### src/rtl/nxxxx_packer.sv
// nxxxx_packer -- record-packing stage of the gene compressor.
//
// The block pulls 160-bit records from the upstream buffer, one per read
// pulse. Each record becomes a 32-bit entry {tag, field}. Four entries are
// packed into one 128-bit word, which is handed to the downstream writer with
// a one-cycle write strobe. A record with tag 0 is a flush: it closes the
// current partial word, if there is one.
//
// Configuration macro: NXXXX_DELTA_EN
//   defined   : field = (position - prev)[27:0]  (delta coding)
//   undefined : field = position[27:0]            (absolute coding)
//
// Ports
//   clk  in   1    rising-edge clock
//   rst  in   1    synchronous active-high reset
//   In   in   160  record: [35:32] tag, [31:0] position, [159:36] ignored
//   Out  out  128  packed word, slot0 in [31:0] .. slot3 in [127:96]
//   R    out  1    read request pulse; the record is sampled as REQ ends
//   W    out  1    write strobe; Out is valid while it is high
module nxxxx_packer (
  input  logic         clk,
  input  logic         rst,
  input  logic [159:0] In,
  output logic [127:0] Out,
  output logic         R,
  output logic         W
);

  typedef enum logic [1:0] {
    ST_GAP  = 2'd0,
    ST_REQ  = 2'd1,
    ST_EMIT = 2'd2
  } state_t;

  state_t       state_r;
  logic [127:0] acc_r;
  logic [127:0] out_r;
  logic [1:0]   count_r;
  logic         r_r;
  logic         w_r;
`ifdef NXXXX_DELTA_EN
  logic [31:0]  prev_r;
  logic [31:0]  diff_s;
`endif

  logic [3:0]   tag_s;
  logic [31:0]  pos_s;
  logic [27:0]  field_s;
  logic [31:0]  entry_s;
  logic [127:0] merged_s;
  logic         is_flush_s;
  logic         unused_s;

  // Upper record bits carry nothing this stage needs.
`ifdef NXXXX_DELTA_EN
  assign unused_s = ^In[159:36];
`else
  assign unused_s = ^{In[159:36], In[31:28]};
`endif

  // Build the entry for the record on In and merge it into the accumulator.
  always_comb begin
    tag_s      = In[35:32];
    pos_s      = In[31:0];
`ifdef NXXXX_DELTA_EN
    // Modulo arithmetic: decreasing positions simply wrap.
    diff_s     = pos_s - prev_r;
    field_s    = diff_s[27:0];
`else
    field_s    = pos_s[27:0];
`endif
    entry_s    = {tag_s, field_s};
    is_flush_s = (tag_s == 4'd0);
    merged_s   = acc_r;
    case (count_r)
      2'd0:    merged_s[31:0]   = entry_s;
      2'd1:    merged_s[63:32]  = entry_s;
      2'd2:    merged_s[95:64]  = entry_s;
      2'd3:    merged_s[127:96] = entry_s;
      default: merged_s         = acc_r;
    endcase
  end

  // Request/gap/emit sequencer with registered R, W and Out.
  // EMIT takes the place of GAP, so a record is requested every 2 cycles.
  always_ff @(posedge clk) begin
    if (rst) begin
      state_r <= ST_GAP;
      acc_r   <= 128'd0;
      out_r   <= 128'd0;
      count_r <= 2'd0;
      r_r     <= 1'b0;
      w_r     <= 1'b0;
`ifdef NXXXX_DELTA_EN
      prev_r  <= 32'd0;
`endif
    end else begin
      case (state_r)
        ST_REQ: begin
          r_r <= 1'b0;
          if (is_flush_s) begin
            // Slots not yet written are still zero in the accumulator.
            acc_r   <= 128'd0;
            count_r <= 2'd0;
`ifdef NXXXX_DELTA_EN
            prev_r  <= 32'd0;
`endif
            if (count_r != 2'd0) begin
              out_r   <= acc_r;
              w_r     <= 1'b1;
              state_r <= ST_EMIT;
            end else begin
              w_r     <= 1'b0;
              state_r <= ST_GAP;
            end
          end else if (count_r == 2'd3) begin
            out_r   <= merged_s;
            acc_r   <= 128'd0;
            count_r <= 2'd0;
            w_r     <= 1'b1;
            state_r <= ST_EMIT;
`ifdef NXXXX_DELTA_EN
            prev_r  <= pos_s;
`endif
          end else begin
            acc_r   <= merged_s;
            count_r <= count_r + 2'd1;
            w_r     <= 1'b0;
            state_r <= ST_GAP;
`ifdef NXXXX_DELTA_EN
            prev_r  <= pos_s;
`endif
          end
        end
        ST_GAP: begin
          r_r     <= 1'b1;
          w_r     <= 1'b0;
          state_r <= ST_REQ;
        end
        ST_EMIT: begin
          r_r     <= 1'b1;
          w_r     <= 1'b0;
          state_r <= ST_REQ;
        end
        default: begin
          r_r     <= 1'b0;
          w_r     <= 1'b0;
          state_r <= ST_GAP;
        end
      endcase
    end
  end

  assign Out = out_r;
  assign R   = r_r;
  assign W   = w_r;

endmodule

### config.mk
export PLATFORM = ihp-sg13g2
export DESIGN_NAME = nxxxx_packer
export DESIGN_NICKNAME = d
export VERILOG_FILES = /design/src/rtl/nxxxx_packer.sv
export SDC_FILE = /design/constraint.sdc
export NUM_CORES = 1
export LEC_CHECK = 0
export BUFFER_PORTS_ARGS = -buffer_cell sg13g2_buf_2
export CORE_UTILIZATION = 32
export DETAILED_ROUTE_END_ITERATION = 8
export MAX_ROUTING_LAYER = Metal4
export SKIP_CTS_REPAIR_TIMING = 1
export SLEW_MARGIN = 40
export SYNTH_ARGS = -nofsm -noshare
export SYNTH_HDL_FRONTEND = slang
export SYNTH_SLANG_ARGS = --single-unit
### constraint.sdc
create_clock -name clk -period 1.3 [get_ports clk]
set_input_delay 0.065 -clock clk [delete_from_list [all_inputs] [get_ports clk]]
set_output_delay 0.065 -clock clk [all_outputs]
set_load 0.01 [all_outputs]
==> results of run 1 <==
-- Yosys cell counts --
library cell and number:
sg13g2_nand3b_1 2, sg13g2_nand3_1 1, sg13g2_dfrbpq_1 262, sg13g2_or3_1 2, sg13g2_buf_4 30, sg13g2_nand2_2 2
sg13g2_nand2_1 2, sg13g2_buf_2 44, sg13g2_buf_8 8, sg13g2_nor3_1 200, sg13g2_o21ai_1 35, sg13g2_buf_16 1
sg13g2_nor2_1 129, sg13g2_or4_1 1, sg13g2_and2_1 33, sg13g2_mux2_1 2, sg13g2_a21oi_1 166, sg13g2_inv_1 4
sg13g2_a221oi_1 30, sg13g2_nor3_2 2, sg13g2_nor4_1 6, sg13g2_tiehi 1, sg13g2_nor2b_1 1, sg13g2_buf_1 66
sg13g2_nor4_2 1, sg13g2_a22oi_1 124, sg13g2_a21o_1 1, sg13g2_and3_1 28, sg13g2_nand2b_1 66, sg13g2_nor2_2 2
-- how the worst min path moves through the flow --
stage,start,cells past startpoint,to
finish,In[25],3,acc_r[89]
global route,In[35],3,acc_r[63]
CTS,In[26],3,acc_r[58]
detailed placement,acc_r[110],1,acc_r[110]
global placement,acc_r[101],1,acc_r[101]
floorplan,In[0],2,acc_r[32]
-- stage by stage --
stage	setup TNS (ns)	instance area [sq um]	std cells
after floorplan	0	24200	1513
after global placement	-0.168	26800	1800
after detailed placement	-1.03	26800	1802
after CTS	-2.71	28800	1852
after global routing	0	29200	1874
final	0	29200	1874
-- registers in the layout, indices dropped and copies added (netlist names) --
register  count
count_r       2
R             1
W             1
state_r       2
Out         128
acc_r       128
-- where the power goes --
| part | switching (mW) | internal [mW] |
|---|---|---|
| Combinational | 0.702 | 0.447 |
| Clock | 2.50 | 4.96 |
| Sequential | 0.0924 | 11.1 |
| Total | 3.29 | 16.5 |
-- per-layer routing --
layer,vias up,wire length [um],GRT usage,share of wire
Metal1,5698,-,-,-
Metal5,-,0,-,0
Metal2,4917,30800,0.203,0.57
Metal3,230,21400,0.112,0.40
Metal4,0,1770,0.00562,0.033
-- kinds of logic (layout without fill, tap and decap cells) --
group / count (synthesis) / after routing / synth area share
compound gates: 356 / 356 / 0.162
mux: 2 / 2 / 0.00163
simple gates: 478 / 478 / 0.191
flops: 262 / 262 / 0.575
other cells: 1 / 262 / 0.000325
buf+inv: 153 / 514 / 0.0703
-- final cells by class --
class / instances / area, sq um / area share
clock buffer: 49 / 2030 / 0.0694
multi-input combinational: 836 / 7950 / 0.272
sequential: 262 / 12800 / 0.440
clock inverter: 1 / 7.26 / 0.000249
tie: 262 / 1900 / 0.0651
inverter: 4 / 25.4 / 0.000870
timing repair buffer: 460 / 4450 / 0.152
-- tightest hold or removal path, delay by kind of cell --
family                 cells  cell delay, ns
buffers and inverters      1            0.10
AO/OA/AOI/OAI              1            0.09
AND/OR/NAND/NOR            1            0.04
==> run_results.csv, run 1 <==
group,metric,value,unit
outcome,outcome,"complete, no violations",
clocking,clkSinkCount,262,
global_route,grt_max_degree,9,
die,initial_utilization,0.325,
power,cellPowerDensity,679,mW/mm^2
global_route,grt_use_total,0.107,
global_route,first_global_vias,11200,
route,drt_drc_violations_left,0,
critical_path,cp-end-kind,"register",
global_route,grt_overflow_total,0,
clocking,clock_path_buffers,3,
finish,layout.cells.most_common,"sg13g2_tiehi",
job,max_cap_viol_count,0,
global_route,grt_first_pass_wirelength,80800,um
sta,post_route_fraction_of_the_period_consumed_by_the_critical_path,0.929,
critical_path,worst_r2r_startpoint,"count_r[1]",
sta,rsz_0062_raised_after_global_routing,"no",
global_route,grt_antenna_before_repair,0,
synthesis,yosys_register_bits,262,
synthesis,ys.warnings.count,1,
sta,timing_hold_violations_final,0,
sta,pins_over_their_fanout_limit,0,
power,ir_drop,22100,uV
critical_path,cp_num_buf_inv,3,
sta,fin_hold_ws,0.0150,ns
finish,n_fill_cell,4184,
synthesis,synth-seq-area-share,0.575,
critical_path,critPathCapture,"acc_r[4]",
die,core.rowCount,69,
finish,area_growth,30.7,%
critical_path,setup_slack_of_the_most_critical_reg_to_reg_path,0.09,ns
synthesis,synth.cell_area,0.0223,sq mm
placed_design,port_buffers,163,
sta,post-route-worst-setup-slack,0.0920,ns
clocking,h_tree_depth_reported_by_cts,3,
clocking,cts-root-buf,"sg13g2_buf_8",
critical_path,worstPathMaxFanout,8,
route,post_drt_wl_per_cell,28.8,um
sta,report.final.slew_viol_count,0,
clocking,cts-buffers-inserted,42,
synthesis,synth_cell_types,30,
route,drt-initial-drc-count,526,
critical_path,cpMostUsedCell,"sg13g2_buf_1",
route,firstDrtPassIters,4,
critical_path,worstSetupStartpointType,"register",
sta,fin_worst_skew,0.00717,ns
die,fp.coreArea,0.0687,sq mm
clocking,worstSkewPairLatency,0.31,ns
synthesis,yosysTopAreaCellShare,0.575,
clocking,tritoncts,"done",
finish,num-nets-final,2030,
critical_path,cp_slowest_stage_delay,0.22,ns
power,power.static_leakage,2640,nW
finish,most-common-layout-cells,"262 x sg13g2_tiehi, 259 x sg13g2_dfrbpq_1, 218 x sg13g2_buf_2",
critical_path,crit_required,1.49,ns
die,n_tap_cell,0,
die,design.die.area,0.0895,sq mm
critical_path,reg2regPathDepth,7,
route,viasPerCell,5.79,
finish,drive_gt1_frac,0.177,
critical_path,crit_path_start,"count_r[1]",
finish,final_util,0.425,
sta,max_freq,0.828,GHz
synthesis,syn_inst,1252,
route,dr_total_vias,10800,
critical_path,critPathArrivalTime,1.40,ns
synthesis,yosys-top-cells-area,"sg13g2_dfrbpq_1 57%, sg13g2_nor3_1 8.1%, sg13g2_a21oi_1 6.7%",
die,dieHeight,299,um
die,design.portCount,292,
placed_design,hpwlAfterDp,42800,um
placed_design,place_congestion,0.625,
critical_path,crit_chain,"buf_1, buf_1, buf_1, a21oi_1, o21ai_1, a22oi_1, nor2_1",
power,power,19.8,mW
critical_path,cp.depth,7,
sta,tightest_slew,0.210,ns
placed_design,place_worst_setup_slack,-0.0975,ns
sta,setup-violations-final,0,
critical_path,critical-path-top-delay-family,"buffers and inverters",
sta,post-route-min-period,1.21,ns
die,dieWidth,299,um
sta,maxSlewHeadroom,0.916,
finish,antenna_cells_inserted,0,
synthesis,avgSynthCellArea,17.8,sq um
critical_path,cell_with_the_largest_stage_delay_on_the_worst_path,"sg13g2_dfrbpq_2",
synthesis,synth_top_area_cell,"sg13g2_dfrbpq_1",
route,antenna_left,0,
clocking,clkSlewWorstSetupHoldPaths,0.03,ns
critical_path,rr_endpoint,"acc_r[4]",
critical_path,worst-setup-path-type,"reg -> reg",
hold_path,worstHoldPathType,"in -> reg",
route,finalWirelength,53900,um
(Power assumes the default switching activity.)
==> run 2: changes to the inputs <==
--- a/config.mk
+++ b/config.mk
@@ -9,7 +9,9 @@
 export CORE_UTILIZATION = 32
 export DETAILED_ROUTE_END_ITERATION = 8
 export MAX_ROUTING_LAYER = Metal4
+export REMOVE_ABC_BUFFERS = 1
 export SKIP_CTS_REPAIR_TIMING = 1
+export SKIP_LAST_GASP = 1
 export SLEW_MARGIN = 40
 export SYNTH_ARGS = -nofsm -noshare
 export SYNTH_HDL_FRONTEND = slang
==> run 2 against run 1 <==
  * Critical path depth grew 1
  * Design area grew 1.5%
  * Routed wire length shrank 3.7%
  * Sequential power is essentially flat
  * Setup slack lost 0.0085 ns
  * Critical path type unchanged
  * Critical endpoint is now acc_r[7]
==> run_results.csv, run 2 (same netlist as run 1, synthesis figures left out) <==
group,metric,value,unit
die,fp.coreArea,0.0687,sq mm
critical_path,rr_endpoint,"acc_r[7]",
clocking,clkSinkCount,262,
sta,post-route-min-period,1.22,ns
sta,timing_hold_violations_final,0,
clocking,worstSkewPairLatency,0.32,ns
critical_path,critical-path-top-delay-family,"buffers and inverters",
power,comb_power_share,0.060,
global_route,first_global_vias,11100,
power,p_clk_frac,0.377,
critical_path,cp_slowest_stage_delay,0.22,ns
route,viasPerCell,5.72,
die,initial_utilization,0.325,
critical_path,crit_path_start,"state_r[1]",
clocking,clkSlewWorstSetupHoldPaths,0.03,ns
critical_path,critPathCapture,"acc_r[7]",
finish,seqCellArea,0.0128,sq mm
critical_path,crit_required,1.50,ns
critical_path,cell_with_the_largest_stage_delay_on_the_worst_path,"sg13g2_dfrbpq_1",
sta,rsz_0062_raised_after_global_routing,"no",
critical_path,cp.depth,8,
placed_design,hpwlAfterDp,39600,um
sta,fin_hold_ws,0.0198,ns
sta,tightest_slew,0.321,ns
critical_path,worst-setup-path-type,"reg -> reg",
power,cellPowerDensity,672,mW/mm^2
die,core.rowCount,69,
hold_path,worstHoldPathType,"in -> reg",
clocking,tritoncts,"done",
power,power.sequential.fraction,0.564,
finish,area_growth,32.6,%
route,drt-initial-drc-count,598,
job,max_cap_viol_count,0,
sta,accumulated_negative_setup_slack,0,ns
route,firstDrtPassIters,4,
power,power.static_leakage,2630,nW
hold_path,hold_path_cells,3,
power,ir_drop,10300,uV
sta,pins_over_their_fanout_limit,0,
power,net_switching,3.33,mW
placed_design,place_congestion,0.620,
die,design.die.area,0.0895,sq mm
global_route,grt_first_pass_wirelength,78600,um
outcome,outcome,"complete, no violations",
finish,num-nets-final,2033,
route,finalWirelength,51900,um
critical_path,crit_chain,"nand2b_2, buf_1, buf_4, buf_4, buf_1, o21ai_1, a22oi_1, nor2_1",
die,dieWidth,299,um
clocking,cts-root-buf,"sg13g2_buf_8",
finish,most-common-layout-cells,"262 x sg13g2_tiehi, 259 x sg13g2_dfrbpq_1, 216 x sg13g2_buf_2",
sta,max_freq,0.822,GHz
power,power_report.internal_total,16.6,mW
finish,antenna_cells_inserted,0,
critical_path,worstSetupStartpointType,"register",
sta,setup-violations-final,0,
finish,drive_gt1_frac,0.184,
finish,n_fill_cell,4141,
global_route,grt_use_total,0.103,
global_route,grt_antenna_before_repair,0,
die,design.portCount,292,
route,drt_drc_violations_left,0,
sta,maxSlewHeadroom,0.872,
critical_path,setup_slack_of_the_most_critical_reg_to_reg_path,0.08,ns
critical_path,critPathArrivalTime,1.41,ns
placed_design,port_buffers,163,
sta,post_route_fraction_of_the_period_consumed_by_the_critical_path,0.936,
critical_path,worstPathMaxFanout,8,
finish,multi_input_gate_area_in_the_final_layout,0.00795,sq mm
clocking,cts-buffers-inserted,42,
die,n_tap_cell,0,
route,post_drt_wl_per_cell,27.7,um
critical_path,worst_r2r_startpoint,"state_r[1]",
sta,fin_worst_skew,0.00981,ns
route,dr_total_vias,10700,
route,antenna_left,0,
critical_path,cp_num_buf_inv,4,
global_route,grt_overflow_total,0,
finish,layout.cells.most_common,"sg13g2_tiehi",
critical_path,cp-end-kind,"register",
clocking,h_tree_depth_reported_by_cts,3,
power,netSwitchingFraction,0.167,
clocking,clock_path_buffers,3,
die,dieHeight,299,um
critical_path,reg2regPathDepth,8,
sta,report.final.slew_viol_count,0,
global_route,grt_max_degree,9,
run 2: power groups by stage:
stage                     registers (mW)  logic, mW  clock network (mW)
final                               11.2       1.19                7.50
after global routing                11.2       1.32                7.88
after CTS                           11.2       1.11                7.58
after detailed placement            11.3       1.10                   0
after global placement              11.3       1.07                   0
after floorplan                     11.3      0.512                   0
run 2: stage by stage:
step	cells	total power, mW	utilization	cell area (sq um)	worst slack (ns)
after detailed placement	1790	12.4	0.393	27000	-0.143
after CTS	1840	19.9	0.422	29000	-0.0939
after global placement	1786	12.4	0.392	27000	-0.0962
final	1877	19.9	0.431	29600	0.0835
after floorplan	1364	11.8	-	22700	-4.09
after global routing	1877	20.4	0.431	29600	0.0131
run 2: area by class of cell:
| class | count | share of cell area |
|---|---|---|
| flip-flops and latches | 262 | 0.433 |
| multi-input cells | 836 | 0.268 |
| repair buffers | 463 | 0.165 |
| inverters | 4 | 0.000796 |
| clock buffers | 49 | 0.0684 |
| tie cells | 262 | 0.0642 |
| clock inverters | 1 | 0.000245 |
run 2: worst min path at each step:
stage	startpoint	end	slack, ns
6_report	In[12]	acc_r[76]	0.02
5_1_grt	In[12]	acc_r[76]	0.01
3_5_place_dp	acc_r[118]	acc_r[118]	0.27
3_3_place_gp	acc_r[97]	acc_r[97]	0.26
2_1_floorplan	rst	count_r[0]	0.12
4_1_cts	In[11]	acc_r[75]	-0.06
run 2: worst register-to-register path: stages, from the launching register on:
cell and delay (ns):
sg13g2_dfrbpq_1 0.22, sg13g2_nand2b_2 0.13, sg13g2_buf_1 0.08, sg13g2_buf_4 0.11, sg13g2_buf_4 0.13, sg13g2_buf_1 0.18, sg13g2_o21ai_1 0.11, sg13g2_a22oi_1 0.10
sg13g2_nor2_1 0.04
run 2: per-layer routing:
layer / global-route usage / vias up / routed length, um
Metal4: 0.00119 / 0 / 1020
Metal5: - / - / 0
Metal3: 0.123 / 170 / 23300
Metal2: 0.180 / 4876 / 27600
Metal1: - / 5684 / -
==> run 3: changes to the inputs <==
==> constraint.sdc (replaced) <==
create_clock -name clk -period 1.02 [get_ports clk]
set_input_delay 0.051 -clock clk [delete_from_list [all_inputs] [get_ports clk]]
set_output_delay 0.051 -clock clk [all_outputs]
set_load 0.01 [all_outputs]
==> run 3 against run 2 <==
  * The flow now finishes with violations (setup timing)
  * Hold slack got worse by 0.0054 ns
  * Setup slack lost 0.20 ns
  * Clock skew shrank 0.00087 ns
  * Die area unchanged
  * Sequential cell count unchanged
  * Routed wire length rose by 4.3%
  * Sequential power increased by 28%
  * First-iteration DRC count shrank 11%
  * Critical path type unchanged
  * Largest cell class unchanged
  * Largest power group unchanged
==> run_results.csv, run 3 (same netlist as run 1, synthesis figures left out) <==
group,metric,value,unit
sta,tightest_slew,0.239,ns
die,dieHeight,299,um
route,viasPerCell,5.73,
sta,post-route-min-period,1.13,ns
sta,maxSlewHeadroom,0.905,
global_route,grt_use_total,0.104,
global_route,grt_max_degree,9,
route,post_drt_wl_per_cell,27.9,um
placed_design,post_dp_cell_area,0.0281,sq mm
finish,drive_gt1_frac,0.289,
sta,timing_hold_violations_final,0,
sta,report.final.slew_viol_count,0,
finish,n_fill_cell,3930,
power,cellPowerDensity,795,mW/mm^2
power,power.static_leakage,2510,nW
critical_path,crit_path_start,"count_r[0]",
global_route,grt_first_pass_wirelength,79800,um
route,antenna_left,0,
sta,accumulated_negative_setup_slack,-10.88,ns
job,max_cap_viol_count,0,
sta,max_freq,0.883,GHz
placed_design,port_buffers,163,
route,finalWirelength,54200,um
critical_path,worstSetupStartpointType,"register",
global_route,first_global_vias,11300,
clocking,worstSkewPairLatency,0.31,ns
critical_path,reg2regPathDepth,9,
route,metal4_length,1310,um
finish,area_growth,45.2,%
die,initial_utilization,0.325,
finish,finalInstanceArea,0.0324,sq mm
sta,pins_over_their_fanout_limit,0,
critical_path,worst_r2r_startpoint,"count_r[0]",
route,detailroute.wirelength.metal3,23900,um
critical_path,setup_slack_of_the_most_critical_reg_to_reg_path,-0.11,ns
outcome,violations_in_the_final_reports,"setup timing",
placed_design,hpwlAfterDp,41100,um
hold_path,worst_hold_startpoint,"In[22]",
finish,most-common-layout-cells,"262 x sg13g2_tiehi, 258 x sg13g2_dfrbpq_1, 221 x sg13g2_buf_2",
sta,setup-violations-final,203,
hold_path,hold_path_cells,3,
clocking,clkSinkCount,262,
global_route,grt_antenna_before_repair,0,
clocking,clkSlewWorstSetupHoldPaths,0.03,ns
placed_design,place_congestion,0.621,
clocking,cts-root-buf,"sg13g2_buf_8",
placed_design,placedCellCount,1835,
die,design.portCount,292,
hold_path,hold_path_end,"acc_r[54]",
route,dr_total_vias,11200,
die,n_tap_cell,0,
critical_path,crit_required,1.21,ns
sta,post_route_fraction_of_the_period_consumed_by_the_critical_path,1.11,
outcome,outcome,"finished with violations",
finish,antenna_cells_inserted,0,
route,drt-initial-drc-count,530,
route,firstDrtPassIters,5,
die,design.die.area,0.0895,sq mm
clocking,cts-buffers-inserted,42,
hold_path,worstHoldPathType,"in -> reg",
clocking,clock_path_buffers,3,
finish,layout.cells.most_common,"sg13g2_tiehi",
sta,rsz_0062_raised_after_global_routing,"yes",
critical_path,worst-setup-path-type,"reg -> reg",
route,drt_drc_violations_left,0,
die,core.rowCount,69,
route,drt-metal2-wl,28900,um
finish,final_util,0.472,
finish,num-nets-final,2101,
global_route,grt_overflow_total,0,
finish,fin_cells,1945,
critical_path,rr_endpoint,"Out[20]",
placed_design,place_worst_setup_slack,-0.285,ns
critical_path,critPathArrivalTime,1.32,ns
power,ir_drop,28400,uV
sta,post-route-worst-setup-slack,-0.113,ns
die,fp.coreArea,0.0687,sq mm
sta,fin_worst_skew,0.00894,ns
clocking,tritoncts,"done",
die,dieWidth,299,um
clocking,h_tree_depth_reported_by_cts,3,
critical_path,cp-end-kind,"register",
critical_path,worstPathMaxFanout,8,
## run 3: cell count changes in the layout (fill, tap and decap cells not counted), moves of 3 or more
cell	delta
sg13g2_a21oi_1	-32
sg13g2_buf_4	+17
sg13g2_buf_8	+43
sg13g2_dlygate4sd3_1	-3
sg13g2_buf_2	+5
sg13g2_buf_1	-9
sg13g2_nor3_2	+100
sg13g2_a21oi_2	+32
sg13g2_buf_16	+15
sg13g2_nor3_1	-100
## run 3: how the worst max path moves through the flow
stage | to | depth (start not counted)
after floorplan | Out[100] | 3
after global placement | Out[66] | 10
after detailed placement | Out[77] | 8
after CTS | Out[102] | 6
after global routing | Out[44] | 9
final | Out[20] | 9
## run 3: layout make-up
class | count | area [sq um] | area share
inverter | 4 | 27.2 | 0.000839
sequential | 262 | 12800 | 0.396
clock buffer | 49 | 2030 | 0.0625
multi-input combinational | 836 | 8870 | 0.273
clock inverter | 1 | 7.26 | 0.000224
timing repair buffer | 531 | 6760 | 0.208
tie | 262 | 1900 | 0.0586
## run 3: critical path, stage by stage, from the launching register on
cell	delay, ns
sg13g2_dfrbpq_2	0.24
sg13g2_inv_4	0.04
sg13g2_buf_1	0.08
sg13g2_a21oi_2	0.08
sg13g2_buf_8	0.11
sg13g2_buf_1	0.13
sg13g2_buf_1	0.09
sg13g2_buf_1	0.09
sg13g2_a21oi_2	0.07
sg13g2_nor3_2	0.09
## run 3: power by group
| part | internal, mW | switching [mW] | total (mW) |
|---|---|---|---|
| registers | 14.2 | 0.127 | 14.3 |
| logic | 0.886 | 0.990 | 1.88 |
| clock network | 6.32 | 3.24 | 9.57 |
## run 3: routing by layer
layer   vias to the layer above  part of all wire  track usage
Metal5                        -                 0            -
Metal4                        0             0.024      0.00143
Metal3                      210              0.44        0.125
Metal2                     5099              0.53        0.181
Metal1                     5844                 -            -
## run 3: per-stage QoR
step / hold slack (ns) / power, mW
after CTS: -0.0744 / 25.5
after global routing: -0.00443 / 26.4
after floorplan: 0.104 / 15.1
final: 0.0144 / 25.8
after detailed placement: 0.268 / 16.0
after global placement: 0.266 / 15.9
